$ cat src/rtl/serial_deserializer.sv
// Serial-to-parallel converter with selectable bit order, word-abort sync,
// a one-word holding register with a valid/ready handshake, and a sticky overrun flag.
module serial_deserializer #(
    parameter int N = 8
) (
    input  logic                   clk,
    input  logic                   rst,
    input  logic                   sin,
    input  logic                   sin_valid,
    input  logic                   dir,
    input  logic                   sync,
    input  logic                   out_ready,
    input  logic                   clr_ovr,
    output logic [N-1:0]           data_out,
    output logic                   out_valid,
    output logic                   overrun,
    output logic [$clog2(N):0]     bit_cnt
);
    localparam int CW = $clog2(N) + 1;

    typedef enum logic {EMPTY = 1'b0, FULL = 1'b1} state_t;

    state_t         state, state_nxt;
    logic [N-1:0]   shift_reg;
    logic           dir_lat;
    logic           dir_eff;
    logic [N-1:0]   shift_nxt;
    logic           accept;
    logic           last_bit;
    logic           consume;
    logic           load;
    logic           drop;

    function automatic logic [N-1:0] shift_in(input logic [N-1:0] cur,
                                              input logic lsb_first,
                                              input logic b);
        if (lsb_first)
            shift_in = {b, cur[N-1:1]};
        else
            shift_in = {cur[N-2:0], b};
    endfunction

    // The first bit of a word uses the live dir input; later bits use the latched copy.
    assign accept    = sin_valid && !sync;
    assign dir_eff   = (bit_cnt == '0) ? dir : dir_lat;
    assign shift_nxt = shift_in(shift_reg, dir_eff, sin);
    assign last_bit  = accept && (bit_cnt == CW'(N - 1));
    assign consume   = (state == FULL) && out_ready;
    assign out_valid = (state == FULL);

    always_comb begin
        state_nxt = state;
        load      = 1'b0;
        drop      = 1'b0;
        case (state)
            EMPTY: begin
                if (last_bit) begin
                    load      = 1'b1;
                    state_nxt = FULL;
                end
            end
            FULL: begin
                if (last_bit && out_ready) begin
                    load = 1'b1;
                end else if (last_bit) begin
                    drop = 1'b1;
                end else if (consume) begin
                    state_nxt = EMPTY;
                end
            end
            default: state_nxt = EMPTY;
        endcase
    end

    always_ff @(posedge clk or posedge rst) begin
        if (rst)
            state <= EMPTY;
        else
            state <= state_nxt;
    end

    always_ff @(posedge clk or posedge rst) begin
        if (rst) begin
            shift_reg <= '0;
            bit_cnt   <= '0;
            dir_lat   <= 1'b0;
        end else if (sync) begin
            shift_reg <= '0;
            bit_cnt   <= '0;
        end else if (accept) begin
            if (bit_cnt == '0)
                dir_lat <= dir;
            if (last_bit) begin
                shift_reg <= '0;
                bit_cnt   <= '0;
            end else begin
                shift_reg <= shift_nxt;
                bit_cnt   <= bit_cnt + 1'b1;
            end
        end
    end

    // A new overrun on the same edge as a clear request wins.
    always_ff @(posedge clk or posedge rst) begin
        if (rst) begin
            data_out <= '0;
            overrun  <= 1'b0;
        end else begin
            if (load)
                data_out <= shift_nxt;
            if (drop)
                overrun <= 1'b1;
            else if (clr_ovr)
                overrun <= 1'b0;
        end
    end

endmodule

$ cat config.mk
export PLATFORM = ihp-sg13g2
export DESIGN_NAME = serial_deserializer
export DESIGN_NICKNAME = d
export VERILOG_FILES = /design/src/rtl/serial_deserializer.sv
export SDC_FILE = /design/constraint.sdc
export NUM_CORES = 1
export LEC_CHECK = 0
export BUFFER_PORTS_ARGS = -buffer_cell sg13g2_buf_2
export CORE_MARGIN = 30
export CORE_UTILIZATION = 50
export CTS_CLUSTER_DIAMETER = 120
export DETAILED_ROUTE_END_ITERATION = 6
export PLACE_DENSITY = 0.76
export SYNTH_ARGS = -nofsm -noshare
export SYNTH_HDL_FRONTEND = slang
export SYNTH_SLANG_ARGS = --single-unit
$ cat constraint.sdc
create_clock -name clk -period 1.65 [get_ports clk]
set_clock_uncertainty 0.1 [all_clocks]
set_input_delay 0.33 -clock clk [delete_from_list [all_inputs] [get_ports clk]]
set_output_delay 0.33 -clock clk [all_outputs]
set_load 0.02 [all_outputs]
==> metrics.sh, run 1 <==
STATUS='complete, no violations'
TOTAL_OF_BUFFERS_PLACED_ON_INPUT_AND_OUTPUT_PORTS=21
HOLD-PATH-ENDPOINT='data_out[6]'
DESIGN.PORTCOUNT=22
POST_DP_CELL_AREA_UM2=2110
WORST-PATH-BUF-INV=1
WORST_PATH_DOMINANT_CELL_FAMILY='multiplexers'
HOLD_START='data_out[6]'
GLOBAL_ROUTE.USAGE.TOTAL_PCT=3.13
ROUTE.METAL4.WL_UM=64
POST-SYNTH-TOP-AREA-CELL='sg13g2_dfrbpq_1'
DIE_AREA_UM2=14900
ANTENNA_FOUND_INITIAL=0
HOLDCRITPATHCLASS='reg -> reg'
FIRST_GLOBAL_VIAS=810
CRITICAL_PATH.SLOWEST_CELL='sg13g2_dfrbpq_1'
YS_WARN_COUNT=1
VIA_COUNT=771
FINAL_NET_COUNT=140
DIE_W_UM=122
ROUTABILITYCONGESTION=0.489
HOLDBUFCOUNTCTS=0
CORE_UM2=3720
CPMOSTUSEDCELL='sg13g2_mux2_2'
TIGHTEST_SLEW_NS=0.430
R2R-END='shift_reg[2]'
WORST_SKEW_PAIR.LATE_LATENCY_NS=0.19
WORST_SETUP_PATH_END_KIND='flip-flop'
POST_SYNTHESIS_CELL_AREA_UM2=1930
WORST-ENDPOINT-REQUIRED_NS=1.59
CRITPATHARRIVALTIME_NS=1.30
NUMBER_OF_LIBRARY_CELL_TYPES_MAPPED_BY_SYNTHESIS=19
SYNTH_SEQ_AREA_SHARE_PCT=58.4
PWR_DENSITY_CELL_nW_PER_UM2=481
FINALHOLDVIOLATIONS=0
PRECTSSETUPSLACK_NS=0.312
FMAXACHIEVABLE_GHz=0.738
PERIOD_NEEDED_NS=1.36
PATH_CLK_SLEW_NS=0.06
WORSTSETUPSTARTPOINTTYPE='flip-flop'
LAYOUT_WORST_PATH_CYCLE_SHARE_PCT=82.1
POST_SYNTH_MAIN_AREA_CONTRIBUTORS='sg13g2_dfrbpq_1, sg13g2_mux2_2, sg13g2_o21ai_1'
VDD_IR_DROP_MAX_uV=7790
CRITICAL_PATH_PEAK_FANOUT=8
FILLER_CELLS=198
TRITONCTS='done'
POSTSYNTHNETCOUNT=110
METAL3ROUTEDLENGTH_UM=1350
DRTANTENNAVIOLNETS=0
SYNTH_FLOP_CELL='sg13g2_dfrbpq_1'
MULTI_INPUT_AREA_UM2=688
POSTCTSRESIZEDCELLS=0
GRT_PASS1_WL_UM=4950
YOSYSMOSTFREQUENTCELL='sg13g2_dfrbpq_1'
METAL3_USAGE_PCT=4.75
SYNTHESIZED_INSTANCE_COUNT=102
DIODES_INSERTED=0
POSTLAYOUTCELLAREA_UM2=2160
INITIAL_CORE_UTIL_PCT=51.9
CTS_SINKS=23
LAYOUT-DRIVE-GT1-SHARE_PCT=29.0
TIMING.SLEW.HEADROOM_PCT=82.9
LAYOUT.AREA.SEQ_UM2=1130
SYNTH_TOP_AREA_SHARE_PCT=58.4
FLOORPLAN.DIE.HEIGHT_UM=122
DRCVIOLATIONCOUNT=0
ROUTE.DETAILED.WL_PER_INST_UM=24.6
USE_METAL2_PCT=8.18
GRT_UTIL_METAL4_PCT=0
TIMING.FINAL.MAX_SLEW_VIOLATIONS=0
MAX_STAGE_DELAY_NS=0.25
PLACE_INST=125
FINALHOLDWORSTSLACK_NS=0.188
GLOBAL_ROUTE.PEAK_USAGE_LAYER='Metal2'
NETLIST_TOP_CELLS_COUNT='sg13g2_dfrbpq_1, sg13g2_nand2_1, sg13g2_o21ai_1'
POST_SYNTH.CELL_AREA_AVG_UM2=18.9
AREA.GROWTH.SYNTH_TO_FINAL_PCT=11.9
SETUP_SLACK_AFTER_LAYOUT_NS=0.295
DRT_PASS1_ITERATIONS=4
MAX_CAP_VIOL_COUNT=0
DETAIL_ROUTE.ITER0.VIOLATIONS=61
CTS_BUFFERS=5
CLOCK_TREE.HTREE_LEVEL_COUNT=2
WL_METAL2_UM=1810
MAX-CLOCK-PATH-BUFFERS=2
CORE.ROWCOUNT=16
TIMING.FINAL.SETUP_VIOLATIONS=0
REG2REGPATHDEPTH=5
HOLD_DEPTH=2
POSTCTSSETUPREPAIRBUFS=0
WORST-SETUP-PATH-TYPE='reg -> reg'
DETAILEDPLACEMENTHPWL_UM=2640
UTILIZATION_PCT=58.1
REG2REG_SLACK_NS=0.29
FIN_SETUP_TNS_NS=0
CTS_ROOT_BUF='sg13g2_buf_2'
TOTAL_POWER_mW=1.04
GR-TOTAL-OVERFLOW=0
FINAL_CELL_COUNT_NO_FILL=131
PIN_COUNT_OF_THE_BIGGEST_NET_ENTERING_GLOBAL_ROUTING=9
TIMING.CRITICAL_PATH.CELLS='nor4_2 > mux2_2 > buf_1 > mux2_2 > o21ai_1'
GRT_SETUP_UNREPAIRED='no'
LEAKAGE_nW=108
RR_STARTPOINT='bit_cnt[0]'
N_TAP_CELL=0
YS_SEQ_ELEMENTS=23
ROUTE.FINAL.WIRE_LENGTH_UM=3230
DRV_FANOUT=0
VIAS_PER_CELL=5.89
==> logic make-up (layout without fill, tap and decap cells) <==
family	count (synthesis)	after routing	share of synthesized area, %
and+or+nand+nor	32	32	14.1
DFF	23	23	58.4
AOI/OAI and AO/OA	19	19	8.94
buffers and inverters	15	44	5.93
muxes	10	10	10.3
xor gates and xnor gates	3	3	2.26
==> metal layers <==
metal / part of all wire, % / vias up
Metal5: 0 / -
Metal4: 2.0 / 0
Metal3: 42 / 12
Metal2: 56 / 350
Metal1: - / 409
==> area by class of cell <==
class | instances | area share (%)
Sequential cell | 23 | 52.2
Multi-Input combinational cell | 64 | 31.8
Timing Repair Buffer | 27 | 10.8
Inverter | 11 | 2.77
Clock buffer | 5 | 2.10
Clock inverter | 1 | 0.252
==> worst register-to-register path, stage delays in order, from the launching register on <==
cell and delay, ns:
sg13g2_dfrbpq_1 0.25, sg13g2_nor4_2 0.18, sg13g2_mux2_2 0.22, sg13g2_buf_1 0.17, sg13g2_mux2_2 0.19, sg13g2_o21ai_1 0.10
==> power by group <==
part / internal [mW] / switching [mW]
clock: 0.0624 / 0.108
sequential: 0.769 / 0.00938
combinational: 0.0489 / 0.0406
==> worst max path at each step <==
| stage | from | end | slack (ns) | cells after the start |
|---|---|---|---|---|
| 2_1_floorplan | bit_cnt[0] | shift_reg[0] | 0.49 | 5 |
| 5_1_grt | bit_cnt[0] | shift_reg[2] | 0.25 | 5 |
| 4_1_cts | bit_cnt[0] | shift_reg[0] | 0.30 | 5 |
| 6_report | bit_cnt[0] | shift_reg[2] | 0.29 | 5 |
| 3_5_place_dp | sin_valid | data_out[7] | 0.31 | 5 |
| 3_3_place_gp | sin_valid | data_out[6] | 0.34 | 6 |
==> cells in the final DEF (no fill, tap or decap) <==
master           instances
sg13g2_a21oi_1           1
sg13g2_and3_1            1
sg13g2_buf_1             6
sg13g2_buf_2            26
sg13g2_dfrbpq_1         23
sg13g2_inv_1            12
sg13g2_mux2_2           10
sg13g2_nand2_1          18
sg13g2_nand2b_1          3
sg13g2_nand3_1           3
sg13g2_nand4_1           1
sg13g2_nor2_1            4
sg13g2_nor2b_2           1
sg13g2_nor4_2            1
sg13g2_o21ai_1          18
sg13g2_xnor2_1           1
sg13g2_xor2_1            2
Power figures use the tool's default switching activity.
==> run 2, diff against run 1 <==
ABC_AREA = 1   (was default)
CORE_UTILIZATION = 49   (was 50)
PLACE_DENSITY = 0.77   (was 0.76)
clock period = 1.1 ns   (was 1.65 ns; I/O delays follow)
==> run 2 against run 1 <==
  * Worst hold slack lost 0.13 ns
  * Die area grew 2.8%
  * Register-to-register slack lost 0.25 ns
  * Setup slack lost 0.25 ns
==> metrics.sh, run 2 <==
TRITONCTS='done'  # unchanged
DIE_AREA_UM2=15300  # was 14900 µm²
INTPOWER_mW=1.33  # was 0.880 mW
HOLDCRITPATHCLASS='in -> reg'  # was reg -> reg
ROUTE.FINAL.WIRE_LENGTH_UM=3670  # was 3230 µm
AREA.GROWTH.SYNTH_TO_FINAL_PCT=21.5  # was 11.9%
POWER.CLOCK.FRACTION_PCT=16.4  # about the same
DRCVIOLATIONCOUNT=0  # unchanged
WORST_SETUP_PATH_END_KIND='flip-flop'  # unchanged
SYNTH_TOP_AREA_SHARE_PCT=56.5  # was 58.4%
ROUTE.DETAILED.WL_PER_INST_UM=21.0  # was 24.6 µm
STATUS='complete, no violations'  # unchanged
CTS_ROOT_BUF='sg13g2_buf_2'  # unchanged
CTS_SINKS=23  # unchanged
FMAXACHIEVABLE_GHz=0.951  # was 0.738 GHz
WORST-ENDPOINT-REQUIRED_NS=1.08  # was 1.59 ns
NUMBER_OF_LIBRARY_CELL_TYPES_MAPPED_BY_SYNTHESIS=17  # was 19
FINAL_NET_COUNT=184  # was 140
GR-TOTAL-OVERFLOW=0  # unchanged
PATH_CLK_SLEW_NS=0.06  # about the same
CLOCK_TREE.HTREE_LEVEL_COUNT=2  # unchanged
POWER.NET_SWITCHING_mW=0.283  # was 0.158 mW
POST_SYNTH_MAIN_AREA_CONTRIBUTORS='sg13g2_dfrbpq_1, sg13g2_nand2_1, sg13g2_nand3_1'  # was sg13g2_dfrbpq_1, sg13g2_mux2_2, sg13g2_o21ai_1
DRTANTENNAVIOLNETS=0  # unchanged
VDD_IR_DROP_MAX_uV=6750  # was 7790 µV
HOLDBUFCOUNTCTS=0  # unchanged
LAYOUT-DRIVE-GT1-SHARE_PCT=24.6  # was 29.0%
SYNTH_SEQ_AREA_SHARE_PCT=56.5  # was 58.4%
MOST_FREQUENT_CELLS_IN_THE_LAYOUT='sg13g2_nand2_1, sg13g2_buf_2, sg13g2_nand3_1'  # was sg13g2_buf_2, sg13g2_dfrbpq_1, sg13g2_nand2_1, sg13g2_o21ai_1, sg13g2_inv_1
YS_SEQ_ELEMENTS=23  # unchanged
DESIGN.PORTCOUNT=22  # unchanged
POST_SYNTH.CELL_AREA_AVG_UM2=15.1  # was 18.9 µm²
FINALHOLDVIOLATIONS=0  # unchanged
SWSHARE_PCT=17.5  # was 15.2%
SYNTH_FLOP_CELL='sg13g2_dfrbpq_1'  # unchanged
SETUP.WORST_PATH.START='bit_cnt[0]'  # unchanged
SYNTHESIZED_INSTANCE_COUNT=132  # was 102
DETAIL_ROUTE.ITER0.VIOLATIONS=58  # was 61
MAX-CLOCK-PATH-BUFFERS=2  # unchanged
DRT_PASS1_ITERATIONS=4  # unchanged
TOTAL_OF_BUFFERS_PLACED_ON_INPUT_AND_OUTPUT_PORTS=21  # unchanged
TIMING.SLEW.HEADROOM_PCT=91.2  # was 82.9%
LAYOUT_WORST_PATH_CYCLE_SHARE_PCT=95.6  # was 82.1%
DIODES_INSERTED=0  # unchanged
FINAL_CELL_COUNT_NO_FILL=175  # was 131
FIRST_GLOBAL_VIAS=970  # was 810
POST_SYNTHESIS_CELL_AREA_UM2=2000  # was 1930 µm²
PWR-SHARE-SEQ_PCT=73.1  # was 75.0%
TIGHTEST_SLEW_NS=0.221  # was 0.430 ns
GLOBAL_ROUTE.USAGE.TOTAL_PCT=3.34  # was 3.13%
PLACE_INST=163  # was 125
POSTSYNTHNETCOUNT=140  # was 110
DRV_FANOUT=0  # unchanged
DIE_W_UM=124  # was 122 µm
NETLIST_TOP_CELLS_COUNT='sg13g2_nand2_1, sg13g2_nand3_1, sg13g2_dfrbpq_1'  # was sg13g2_dfrbpq_1, sg13g2_nand2_1, sg13g2_o21ai_1
PERIOD_NEEDED_NS=1.05  # was 1.36 ns
RR_STARTPOINT='bit_cnt[0]'  # unchanged
VIA_COUNT=970  # was 771
INITIAL_CORE_UTIL_PCT=52.1  # was 51.9%
TIMING.FINAL.MAX_SLEW_VIOLATIONS=0  # unchanged
PWR_DENSITY_CELL_nW_PER_UM2=667  # was 481 nW/µm²
ANTENNA_FOUND_INITIAL=0  # unchanged
GRT_PASS1_WL_UM=5790  # was 4950 µm
YS_WARN_COUNT=1  # unchanged
CTS_BUFFERS=5  # unchanged
N_TAP_CELL=0  # unchanged
HOLD_START='clr_ovr'  # was data_out[6]
VIAS_PER_CELL=5.54  # was 5.89
CRITPATHARRIVALTIME_NS=1.03  # was 1.30 ns
TIMING.FINAL.SETUP_VIOLATIONS=0  # unchanged
LEAKAGE_nW=98.9  # was 108 nW
LAYOUT.CELLS.MOST_COMMON='sg13g2_nand2_1'  # was sg13g2_buf_2
COMBINATIONALPOWERSHARE_PCT=10.5  # was 8.6%
UTILIZATION_PCT=63.3  # was 58.1%
WORST_SKEW_PAIR.LATE_LATENCY_NS=0.20  # was 0.19 ns
TOTAL_POWER_mW=1.62  # was 1.04 mW
CORE.ROWCOUNT=16  # unchanged
CRITICAL_PATH_PEAK_FANOUT=4  # was 8
FLOORPLAN.DIE.HEIGHT_UM=124  # was 122 µm
WORST-SETUP-PATH-TYPE='reg -> reg'  # unchanged
DETAILEDPLACEMENTHPWL_UM=2980  # was 2640 µm
MAX_CAP_VIOL_COUNT=0  # unchanged
PIN_COUNT_OF_THE_BIGGEST_NET_ENTERING_GLOBAL_ROUTING=9  # unchanged
FIN_SETUP_TNS_NS=0  # unchanged
CORE_UM2=3830  # was 3720 µm²
ROUTABILITYCONGESTION=0.496  # was 0.489
YOSYSMOSTFREQUENTCELL='sg13g2_nand2_1'  # was sg13g2_dfrbpq_1
POST-SYNTH-TOP-AREA-CELL='sg13g2_dfrbpq_1'  # unchanged
WORSTSETUPSTARTPOINTTYPE='flip-flop'  # unchanged
run 2: changes by cell type after synthesis, moves of 2 or more:
cell            delta
sg13g2_a21oi_1     +2
sg13g2_inv_1       +5
sg13g2_mux2_2     -10
sg13g2_nand2_1    +22
sg13g2_nand2_2     +2
sg13g2_nand3_1    +23
sg13g2_nor2_1      +2
sg13g2_nor3_1      +3
sg13g2_o21ai_1    -17
sg13g2_xor2_1      -2
run 2: through the flow:
step	setup WS [ns]	area (µm²)	hold slack, ns
floorplan	0.0210	2000	0.169
global placement	0.0345	2310	0.180
detailed placement	-0.00510	2310	0.184
CTS	0.00172	2370	0.0607
global route	-0.0263	2420	0.0379
finish	0.0485	2420	0.0619
run 2: metal layers:
layer   wire length (µm)  track usage (%)
Metal2              2110             8.82
Metal5                 0                0
Metal3              1470             4.98
Metal4                89                0
run 2: final cells by class:
cell class / instances / area [µm²]
inverter: 17 / 98.0
clock buffer: 5 / 45.4
fill: 209 / 1410
timing repair buffer: 39 / 374
clock inverter: 1 / 5.44
sequential: 23 / 1130
multi-input combinational: 90 / 769
run 2: cell families after synthesis:
family	after synthesis	share of synthesized area (%)
muxes	1	0.909
buffers and inverters	19	5.82
DFF	23	56.5
and+or+nand+nor	84	34.5
AOI/OAI and AO/OA	5	2.36
run 2: power groups by stage:
stage                     Clock [mW]  Sequential [mW]  Combinational, mW
after detailed placement           0             1.20              0.164
after global routing           0.309             1.18              0.191
after CTS                      0.265             1.18              0.164
final                          0.264             1.18              0.170
after global placement             0             1.20              0.160
after floorplan                    0             1.20              0.100
run 2: critical path: stages (launching register included):
cell             delay (ns)
sg13g2_dfrbpq_2        0.23
sg13g2_nand2_2         0.08
sg13g2_nor2_2          0.07
sg13g2_nand3_1         0.12
sg13g2_nor2_2          0.11
sg13g2_buf_1           0.09
sg13g2_nand3_1         0.09
sg13g2_nand2_1         0.05
run 2: path summary, 6_finish.rpt:
| kind | slack [ns] | endpoint | cells after the start |
|---|---|---|---|
| max | 0.05 | data_out[3] | 7 |
| min | 0.06 | overrun | 2 |
| max reg2reg | 0.05 | data_out[3] | 7 |
| min reg2reg | 0.20 | data_out[0] | 2 |
| max in group asynchronous | 0.45 | data_out[6] | 3 |
| min in group asynchronous | 0.15 | shift_reg[0] | 2 |
run 2: repair_timing:
action | 4_1_cts | 5_1_grt
setup endpoints to repair | 11 | 17
gates resized for setup | 2 | 6
setup buffers | 1 | 5
pin swaps | 1 | 5
